===== src/rtl/ram_access_ctrl.sv =====
// Request-side controller for a row-select binary RAM array: one-cycle write/read
// strobes to a single one-hot row, registered response with valid/ready backpressure.
module ram_access_ctrl #(
  parameter int unsigned ADDR_W = 2,
  parameter int unsigned DATA_W = 4
) (
  input  logic                     clk,
  input  logic                     rst_n,
  input  logic                     req_valid,
  output logic                     req_ready,
  input  logic                     req_wr,
  input  logic [ADDR_W-1:0]        req_addr,
  input  logic [DATA_W-1:0]        req_wdata,
  output logic                     rsp_valid,
  input  logic                     rsp_ready,
  output logic [DATA_W-1:0]        rsp_rdata,
  output logic [(2**ADDR_W)-1:0]   ram_sel,
  output logic                     ram_rdwr,
  output logic [DATA_W-1:0]        ram_in,
  input  logic [DATA_W-1:0]        ram_out
);

  localparam int unsigned NUM_WORDS = 2 ** ADDR_W;

  typedef enum logic [1:0] {
    IDLE  = 2'd0,
    WRITE = 2'd1,
    READ  = 2'd2,
    RESP  = 2'd3
  } state_t;

  state_t                 state, state_nxt;
  logic                   req_ready_nxt;
  logic                   rsp_valid_nxt;
  logic [DATA_W-1:0]      rsp_rdata_nxt;
  logic [NUM_WORDS-1:0]   ram_sel_nxt;
  logic                   ram_rdwr_nxt;
  logic [DATA_W-1:0]      ram_in_nxt;

  // State and every output are flops; the array pins only change on clock edges
  // or asynchronously to their safe (no-write) reset values.
  always_ff @(posedge clk or negedge rst_n) begin
    if (!rst_n) begin
      state     <= IDLE;
      req_ready <= 1'b1;
      rsp_valid <= 1'b0;
      rsp_rdata <= '0;
      ram_sel   <= '0;
      ram_rdwr  <= 1'b1;
      ram_in    <= '0;
    end else begin
      state     <= state_nxt;
      req_ready <= req_ready_nxt;
      rsp_valid <= rsp_valid_nxt;
      rsp_rdata <= rsp_rdata_nxt;
      ram_sel   <= ram_sel_nxt;
      ram_rdwr  <= ram_rdwr_nxt;
      ram_in    <= ram_in_nxt;
    end
  end

  // Next state and next output values; the request fields are captured directly
  // into the array-facing output registers on acceptance.
  always_comb begin
    state_nxt     = state;
    req_ready_nxt = 1'b0;
    rsp_valid_nxt = 1'b0;
    rsp_rdata_nxt = rsp_rdata;
    ram_sel_nxt   = '0;
    ram_rdwr_nxt  = 1'b1;
    ram_in_nxt    = '0;

    unique case (state)
      IDLE: begin
        req_ready_nxt = 1'b1;
        if (req_valid) begin
          req_ready_nxt = 1'b0;
          ram_sel_nxt   = NUM_WORDS'(1) << req_addr;
          if (req_wr) begin
            state_nxt    = WRITE;
            ram_rdwr_nxt = 1'b0;
            ram_in_nxt   = req_wdata;
          end else begin
            state_nxt    = READ;
          end
        end
      end
      WRITE: begin
        state_nxt     = RESP;
        rsp_valid_nxt = 1'b1;
        rsp_rdata_nxt = '0;
      end
      READ: begin
        state_nxt     = RESP;
        rsp_valid_nxt = 1'b1;
        rsp_rdata_nxt = ram_out;
      end
      RESP: begin
        rsp_valid_nxt = 1'b1;
        if (rsp_ready) begin
          state_nxt     = IDLE;
          rsp_valid_nxt = 1'b0;
          req_ready_nxt = 1'b1;
        end
      end
      default: begin
        state_nxt     = IDLE;
        req_ready_nxt = 1'b1;
      end
    endcase
  end

endmodule


===== config.mk =====
export PLATFORM = asap7
export DESIGN_NAME = ram_access_ctrl
export DESIGN_NICKNAME = d
export VERILOG_FILES = /design/src/rtl/ram_access_ctrl.sv
export SDC_FILE = /design/constraint.sdc
export NUM_CORES = 1
export LEC_CHECK = 0
export BUFFER_PORTS_ARGS = -buffer_cell BUFx2_ASAP7_75t_R
export CORE_ASPECT_RATIO = 1.2
export CORE_UTILIZATION = 30
export CORNER = BC
export CTS_BUF_LIST = BUFx16f_ASAP7_75t_R
export DETAILED_ROUTE_END_ITERATION = 12
export GPL_TIMING_DRIVEN = 1
export SYNTH_ARGS = -nofsm -noshare
export SYNTH_HDL_FRONTEND = slang
export SYNTH_SLANG_ARGS = --single-unit

===== constraint.sdc =====
# times in ps, capacitances in fF
create_clock -name clk -period 355 [get_ports clk]
set_input_delay 53.25 -clock clk [delete_from_list [all_inputs] [get_ports clk]]
set_output_delay 53.25 -clock clk [all_outputs]
set_load 2 [all_outputs]

==> results.md, run 1 <==
* Total Die Area at 64.0 µm²
* H-tree lvl count at 1
* Count of maximum capacitance violations at 0
* Clk Tree Root Cell: BUFx16f
* Combinational share of power at 0.304
* Mean area per synthesized cell at about 0.16 µm²
* Critical path launch point: rsp_rdata[3]
* TritonCTS clock tree: built
* Worst Slack Setup Final at 209 ps
* Terminus of the critical flop-to-flop path: ram_in[1]
* Worst vdd rail ir drop at 7.70 mV
* Syn Inst Count at 68
* CTS sink cnt at 17
* Top Ports at 30
* Die span in y at 8.57 µm
* Static leakage power at about 7.5 nW
* Buffers added on ports at 29
* Placed wire-length estimate at between 100 and 150 µm
* Total routed wirelength at 177 µm
* Run status: finished, final reports clean
* Max Used Layer: M5
* Cell variety after synth at 17
* Ratio of cells with drive above 1 in the final layout at 0.435
* Overall power at slightly below 0.3 mW
* Clock latency on the worst-skew pair at 28 ps
* Cell row count at 24
* CTS Buffer Depth at 2
* Initial Utilization at 0.308
* Crit path kind: reg -> out
* Number of DRC violations after detailed-routing iteration 0 at 9
* Path class of the lowest-slack min-delay path: in -> async
* M2 WL at 56 µm
* Antenna violation net count after detailed routing at 0
* Critical-path maximum fanout at 3
* Max-slew violation count at 0
* Final period utilization at 0.412
* Clock slew seen by the registers of the worst setup and hold paths at 7 ps
* DR pass1 iterations at 2
* Overall via count from detail_route at around 690
* Setup slack on the worst flop-to-flop path at 218 ps
* Hold Vio Cnt, Final at 0
* Destination of the critical timing path: rsp_rdata[3]
* Die boundary width at 7.47 µm
* Number of buffers inserted by post-CTS setup repair at 0
* Register area share after synthesis at 0.597
* ANT cells at 0
* Required @ worst endpoint at 302 ps
* Cells resized by post-CTS repair at 0
* Net Sw Power at 0.0813 mW
* DRC Markers at 0
* Synth-to-Final Area Change at 46.4%
* Worst Path Arrival at approximately 93 ps
* CTS buffer count at 3
* Tightest slew margin relative to the limit at 0.820
* Aggregate global-route resource usage at 0.0381
* Global-route wire length before repair at 308 µm
* Reg-to-Reg Start: state[0]
* Unrepaired setup endpoints after global routing: false
* Number of global-route vias before repair at 706
* Post-Place Worst Slack at about 220 ps
* Core ar. at 35.0 µm²
* Sort of element at the start of the critical path: flip-flop
* Power per standard cell area at between 15000 and 20000 nW/µm²
* Number of failing setup endpoints in the final timing report at 0
* Capturing element type of the critical path: primary output
* Highest attainable clock frequency at 6830 MHz
* Synthesis Warnings at 1
* Placer Congestion at ~0.48
* Fin Clk Skew at 1.07 ps
* Via density at 4.24
* Post-route minimum period at 146 ps
* Final layout net count at 131
* Fraction of power spent switching nets at 0.281
* Slew of the pin with the lowest slew margin at 57.7 ps
* Syn Std Cell Area at around 11 µm²
* Global-route congestion overflow total at 0
* Hold bufs inserted after CTS at 0
* M4 wire length at 11 µm
* FF+latch count, synth at 17
* Drt wl/cell at 1.09 µm
* Reg2Reg Depth at 3
* Sequential power share at 0.325
* M3 routed wirelength at slightly above 90 µm
* Setup TNS at 0 ps
* Maximum number of pins on one net before global-route repair at 18
* Clock network fraction of design power at 0.371
* Internal power consumption at 0.208 mW
[worst min-delay path by stage]
stage / startpoint / to / slack [ps]
after CTS: rst_n / rsp_rdata[2] / 33
final: rst_n / rsp_valid / 31
after detailed placement: rsp_rdata[1] / rsp_rdata[1] / 46
after global placement: rsp_rdata[1] / rsp_rdata[1] / 46
after floorplan: rst_n / ram_rdwr / 27
after global routing: rst_n / rsp_rdata[2] / 33
[cell usage after synthesis]
cell type | n | area (µm²)
AND2x2 | 4 | 0.350
AND2x4 | 5 | 0.729
AND3x4 | 1 | 0.204
AND4x2 | 4 | 0.467
AO21x1 | 2 | 0.175
AO22x1 | 3 | 0.394
AO32x1 | 1 | 0.117
BUFx3 | 1 | 0.0875
BUFx6f | 1 | 0.146
DFFASRHQNx1 | 17 | 6.44
INVx1 | 22 | 0.962
NAND2x1 | 2 | 0.175
OAI21x1 | 1 | 0.117
OR2x2 | 1 | 0.0875
OR3x4 | 1 | 0.131
TIEHIx1 | 1 | 0.0437
XNOR2x2 | 1 | 0.160
[through the flow]
stage                      util  hold slack [ps]  instance area (µm²)  cells
final                     0.451             31.4                 15.8    163
after CTS                 0.451             32.7                 15.8    163
after global routing      0.451             33.1                 15.8    163
after global placement    0.422             46.4                 14.8    159
after detailed placement  0.422             46.1                 14.8    159
after floorplan               -             27.5                 11.5     84
[cell usage in the layout (no fill, tap or decap)]
| master | netlist | layout |
|---|---|---|
| OR3x4 | 1 | 1 |
| AND2x2 | 4 | 4 |
| INVx1 | 22 | 22 |
| DFFASRHQNx1 | 17 | 17 |
| XNOR2x2 | 1 | 1 |
| TIEHIx1 | 1 | 17 |
| AND4x2 | 4 | 4 |
| NAND2x1 | 2 | 2 |
| BUFx2 | 0 | 29 |
| AND2x4 | 5 | 5 |
| OAI21x1 | 1 | 1 |
| AO22x1 | 3 | 3 |
| AO32x1 | 1 | 1 |
| AND3x4 | 1 | 1 |
| OR2x2 | 1 | 1 |
| INVx2 | 0 | 1 |
| AO21x1 | 2 | 2 |
| BUFx16f | 0 | 3 |
[critical path: stages (launching register included)]
cell         delay [ps]
DFFASRHQNx1          37
INVx1                11
BUFx2                17
[logic make-up (layout without fill, tap and decap cells)]
kind of cell           count (synthesis)  in the layout  synth area share
buffers and inverters                 24             55             0.111
AND/OR/NAND/NOR                       18             18             0.199
flip-flops                            17             17             0.597
AO/OA/AOI/OAI                          7              7            0.0743
other                                  1             17           0.00405
XOR/XNOR                               1              1            0.0149
[area by class of cell]
cell class / instances / area (µm²)
fill: 182 / 19.2
sequential: 17 / 6.44
multi-input combinational: 26 / 3.11
timing repair buffer: 29 / 2.11
tap: 48 / 1.40
clock buffer: 3 / 0.962
inverter: 22 / 0.962
tie: 17 / 0.744
clock inverter: 1 / 0.0583
[routing by layer]
layer,vias up,track usage
M4,21,0.0120
M3,33,0.0736
M7,-,0
M1,277,-
M2,360,0.0675
M5,0,0.0343
M6,0,0
[state kept, by name, summed over array words and instances, names as in the netlist]
register   count
ram_in         4
ram_sel        4
rsp_rdata      4
state          2
ram_rdwr       1
req_ready      1
rsp_valid      1
[power by group through the flow]
| stage | logic, mW | clock network (mW) | registers (mW) |
|---|---|---|---|
| floorplan | 0.0754 | 0 | 0.0901 |
| global placement | 0.0887 | 0 | 0.0946 |
| detailed placement | 0.0887 | 0 | 0.0950 |
| CTS | 0.0890 | 0.108 | 0.0942 |
| global route | 0.0927 | 0.110 | 0.0951 |
| finish | 0.0877 | 0.107 | 0.0939 |
Note: power is estimated with default switching activity, not from simulation.
==> run 2: changes to the inputs <==
ABC_AREA = 1   (was unset)
clock period = 120 ps   (was 355 ps; I/O delays follow)
==> results.md, run 2 <==
* Global-route congestion overflow total at 0
* Max-slew violation count at 0
* Antenna violation net count after detailed routing at 0
* CTS Buffer Depth at 2
* Worst Path Arrival at 142 ps
* Aggregate global-route resource usage at 0.0365
* Synth-to-Final Area Change at 50.3%
* Setup slack on the worst flop-to-flop path at -8 ps
* Main area contributors after synthesis: DFFASRHQNx1 58%, INVx1 9.0%, AND2x2 7.0%
* Count of maximum capacitance violations at 0
* Longest individual stage delay on the worst path at 54 ps
* Cell variety after synth at 13
* Leading cell types in the layout, fill and taps excluded: 30 x BUFx2, 24 x INVx1, 17 x DFFASRHQNx1, 17 x TIEHIx1, 9 x AND2x2
* Clock slew seen by the registers of the worst setup and hold paths at roughly 7.5 ps
* Placer Congestion at 0.486
* Final period utilization at 1.06
* Drt wl/cell at 0.972 µm
* Capturing element type of the critical path: flip-flop
* Most used standard cell by instance count after synthesis: INVx1
* Async set-reset flop share out of synthesis at 1.00
* Cell chain of the critical path: NAND2x2 > BUFx3 > AOI21x1 > NOR2x1
* Library cell with the largest summed area after synthesis: DFFASRHQNx1
* CTS sink cnt at 17
* Placed wire-length estimate at about 150 µm
* Syn Inst Count at 78
* Via density at 3.96
* Worst hold slack at 2.56 ps
* Tightest slew margin relative to the limit at 0.830
* Path class of the lowest-slack min-delay path: in -> reg
* Power per standard cell area at about 55000 nW/µm²
* Global-route wire length before repair at 310 µm
* Register area share after synthesis at 0.576
* Dominant synthesized flop cell: DFFASRHQNx1
* Clock latency on the worst-skew pair at about 28 ps
* Total Die Area at roughly 66 µm²
* Total routed wirelength at roughly 170 µm
* FF+latch count, synth at 17
* Sort of element at the start of the critical path: flip-flop
* H-tree lvl count at 1
* Core ar. at 35.7 µm²
* Run status: finished with violations
* Critical-path maximum fanout at 5
* Final layout net count at ~150
* Number of global-route vias before repair at 815
* Number of DRC violations after detailed-routing iteration 0 at 14
* Number of failing setup endpoints in the final timing report at 13
* Required @ worst endpoint at 135 ps
* Synthesis Warnings at 1
* ANT cells at 0
* Unrepaired setup endpoints after global routing: true
* Hold Vio Cnt, Final at 0
* Crit path kind: reg -> reg
* Ratio of cells with drive above 1 in the final layout at 0.405
* Slew of the pin with the lowest slew margin at 54.4 ps
* List of most frequent post-synthesis cells: 23 x INVx1, 17 x DFFASRHQNx1, 9 x AND2x2
* Maximum number of pins on one net before global-route repair at 18
* Cell row count at 24
* DR pass1 iterations at 2
* Initial Utilization at 0.314
* Clk Tree Root Cell: BUFx16f
* Top Ports at 30
* Static leakage power at roughly 8.0 nW
* CTS buffer count at 3
* WP buf/inv at 1
* Mean area per synthesized cell at ~0.14 µm²
* Overall via count from detail_route at 708
* Largest registers: ram_in (4), ram_sel (4), rsp_rdata (4)
* Worst Slack Setup Final at -7.69 ps
* Yosys top cell area share at 0.576
* Die boundary width at approximately 7.6 µm
* Die span in y at 8.69 µm
* Highest attainable clock frequency at 7830 MHz
* Crit-path leading delay family: flip-flops
* Failing checks: setup timing
* Fin Clk Skew at roughly 1.2 ps
* Overall power at 0.926 mW
* DRC Markers at 0
* Most common cell after layout, fill and taps aside: BUFx2
* TritonCTS clock tree: built
* Syn Std Cell Area at 11.2 µm²
* Buffers added on ports at 29
* Cell at the slowest stage of the critical path: DFFASRHQNx1
* Worst vdd rail ir drop at 24.7 mV
* Post-layout instance count excluding filler cells at 179
* Post-route minimum period at approximately 130 ps
* Instance count after placement with tap cells included at 172
## run 2: cell types whose count changed after synthesis, sizes merged, moves of 2 or more
cell | before | now
NAND2 | 2 | 9
AND3 | 1 | 4
NOR2 | 0 | 6
INV | 22 | 24
AND4 | 4 | 0
AO22 | 3 | 0
AO21 | 2 | 0
OAI21 | 1 | 6
## run 2: cell type report
cell class | count | area, µm²
repair buffers | 34 | 2.54
flip-flops and latches | 17 | 6.44
inverters | 24 | 1.08
clock buffers | 3 | 0.962
clock inverters | 1 | 0.0437
multi-input cells | 35 | 3.62
fillers | 182 | 18.9
well taps | 48 | 1.40
tie cells | 17 | 0.744
## run 2: timing repair
action,in CTS,in global routing
setup buffers,1,1
endpoints found under the hold margin,15,0
hold buffers,1,0
resized for setup,1,1
endpoints found under the setup margin,17,17
pin swaps,6,6
## run 2: path summary, 6_finish.rpt
check	startpoint	to	depth (start not counted)
worst max register to register	state[1]	state[1]	4
max in group asynchronous	rst_n	ram_rdwr	2
worst min register to register	rsp_rdata[2]	rsp_rdata[2]	1
worst min-delay path	req_addr[0]	ram_sel[1]	2
worst max-delay path	state[1]	state[1]	4
min in group asynchronous	rst_n	rsp_valid	2
## run 2: layer usage
layer	routed length (µm)	track usage
M2	52	0.0585
M3	89	0.0750
M4	17	0.0218
M5	14	0.0237
M6	0	0
M7	0	0
## run 2: where the power goes
part           internal, mW  leakage [nW]  switching, mW
Clock                 0.230         0.995         0.0820
Combinational         0.134          5.20          0.185
Sequential            0.249          1.85         0.0467
## run 2: cell families (layout without fill, tap and decap cells)
kind of cell / after synthesis / after routing / synth area share
other: 1 / 17 / 0.00391
buffers and inverters: 25 / 62 / 0.103
AND/OR/NAND/NOR: 28 / 28 / 0.245
AO/OA/AOI/OAI: 7 / 7 / 0.0729
flip-flops: 17 / 17 / 0.576
## run 2: stage by stage
stage               utilization  instance area (µm²)  setup slack, ps  setup TNS, ps
detailed placement        0.434                 15.5            -6.80          -43.1
global route              0.471                 16.8            -10.7          -98.9
global placement          0.434                 15.5            -5.15          -28.9
floorplan                     -                 11.9            -3.16          -16.2
finish                    0.471                 16.8            -7.69          -42.8
CTS                       0.467                 16.7            -7.52          -68.1
==> run 3: changes to the inputs <==
BUFFER_PORTS_ARGS = -buffer_cell BUFx4_ASAP7_75t_R   (was -buffer_cell BUFx2_ASAP7_75t_R)
==> results.md, run 3 (synthesis gave the netlist of run 2 again) <==
* H-tree lvl count at 1
* Destination of the critical timing path: ram_rdwr
* Top Ports at 30
* Synth-to-Final Area Change at 60.2%
* Max-slew violation count at 0
* CTS sink cnt at 17
* Total Die Area at 65.9 µm²
* Antenna violation net count after detailed routing at 0
* Placer Congestion at 0.493
* Largest registers: ram_in (4), ram_sel (4), rsp_rdata (4)
* Post-route minimum period at between 100 and 150 ps
* Worst vdd rail ir drop at between 20 and 25 mV
* Number of global-route vias before repair at 789
* Count of maximum capacitance violations at 0
* Critical-path maximum fanout at 5
* Setup slack on the worst flop-to-flop path at -6 ps
* Reg-to-Reg Start: state[1]
* TritonCTS clock tree: built
* Required @ worst endpoint at between 100 and 150 ps
* Failing checks: setup timing
* Internal power consumption at between 0.6 and 0.7 mW
* Most common cell after layout, fill and taps aside: BUFx4
* Post-Place Worst Slack at -7.54 ps
* Instance count after placement with tap cells included at 172
* Capturing element type of the critical path: flip-flop
* Path class of the lowest-slack min-delay path: in -> async
* Unrepaired setup endpoints after global routing: true
* Post-layout instance count excluding filler cells at 182
* Critical path launch point: state[1]
* Tightest slew margin relative to the limit at 0.875
* Placed wire-length estimate at 158 µm
* Maximum number of pins on one net before global-route repair at 18
* Power per standard cell area at 55400 nW/µm²
* Clk Tree Root Cell: BUFx16f
* Net Sw Power at between 0.3 and 0.4 mW
* Clock network fraction of design power at 0.316
* Reg2Reg Depth at 3
* Worst Slack Setup Final at -6.48 ps
* CTS buffer count at 3
* Overall power at 0.993 mW
* Run status: finished with violations
* Fin Clk Skew at 1.05 ps
* Sequential power share at 0.292
* DRC Markers at 0
* Total routed wirelength at 178 µm
* Core ar. at 35.7 µm²
* Clock latency on the worst-skew pair at 28 ps
* Leading cell types in the layout, fill and taps excluded: 29 x BUFx4, 24 x INVx1, 17 x DFFASRHQNx1, 17 x TIEHIx1, 9 x AND2x2
* Global-route wire length before repair at 308 µm
* Number of DRC violations after detailed-routing iteration 0 at 2
* Fraction of power spent switching nets at 0.323
* Ratio of cells with drive above 1 in the final layout at 0.418
* Clock slew seen by the registers of the worst setup and hold paths at 7 ps
* DR pass1 iterations at 3
* Global-route congestion overflow total at 0
* Static leakage power at 9.36 nW
* Via density at between 4 and 5
* Drt wl/cell at 0.978 µm
* Cell row count at 24
* Worst Path Arrival at 140 ps
* Buffers added on ports at 29
* Overall via count from detail_route at 732
* Terminus of the critical flop-to-flop path: ram_rdwr
* Die boundary width at 7.58 µm
* Combinational share of power at 0.393
* Hold Vio Cnt, Final at 0
* ANT cells at 0
* Aggregate global-route resource usage at 0.0372
* Storage element area at 6.44 µm²
* Final layout net count at 150
* CTS Buffer Depth at 2
* Slew of the pin with the lowest slew margin at between 30 and 40 ps
* Die span in y at between 8 and 9 µm
* Final period utilization at 1.05
* Crit path kind: reg -> reg
* Sort of element at the start of the critical path: flip-flop
* Highest attainable clock frequency at 7910 MHz
* Number of failing setup endpoints in the final timing report at 13
* Initial Utilization at 0.314
* Number of fill cells at 181
* Area of the multi-input gates at ~3.6 µm²
[run 3: cell types whose count changed in the layout (fill, tap and decap cells not counted)]
| cell | delta |
|---|---|
| BUFx3 | +3 |
| BUFx4 | +29 |
| BUFx2 | -29 |
[run 3: worst max-delay path, cell delays in order, from the launching register on]
cell	delay [ps]
DFFASRHQNx1	53
NAND2x2	27
NOR2x2	17
NAND2x2	13
[run 3: timing repair]
| action | CTS | global route |
|---|---|---|
| resized for setup | 1 | 1 |
| hold endpoints to repair | 16 | 0 |
| hold buffers | 1 | 0 |
| endpoints found under the setup margin | 17 | 21 |
| pin swaps | 7 | 8 |
| setup buffers | 1 | 4 |
[run 3: how the worst min path moves through the flow]
| stage | start | to | cells past startpoint |
|---|---|---|---|
| after floorplan | rst_n | ram_rdwr | 0 |
| after global placement | rst_n | rsp_valid | 1 |
| after detailed placement | rst_n | state[1] | 1 |
| after CTS | rst_n | state[1] | 2 |
| after global routing | req_addr[0] | ram_sel[1] | 2 |
| final | rst_n | state[1] | 2 |
[run 3: per-stage QoR]
stage	hold slack [ps]	instance area (µm²)	TNS [ps]	utilization
after global placement	27.5	16.3	-27.8	0.458
after floorplan	-7.79	11.9	-16.2	-
after CTS	6.72	17.5	-81.5	0.491
after detailed placement	27.5	16.3	-61.8	0.458
after global routing	6.04	17.9	-114	0.502
final	6.46	17.9	-43.4	0.502
[run 3: layout make-up]
type                            count  area share
Clock buffer                        3      0.0537
Clock inverter                      1     0.00244
Inverter                           24      0.0602
Multi-Input combinational cell     35       0.202
Sequential cell                    17       0.359
Tap cell                           48      0.0780
Tie cell                           17      0.0415
Timing Repair Buffer               37       0.203
[run 3: power groups by stage]
stage	registers, mW	logic [mW]	clock network (mW)
floorplan	0.295	0.207	0
global placement	0.298	0.333	0
detailed placement	0.299	0.336	0
CTS	0.297	0.344	0.316
global route	0.292	0.410	0.324
finish	0.290	0.390	0.314
[run 3: metal layers]
layer	global-route usage	wire [µm]	vias up
M3	0.0717	91	41
M5	0.0275	15	0
M6	0	0	0
M4	0.0243	21	20
M1	-	-	313
M2	0.0606	50	358
M7	0	0	-
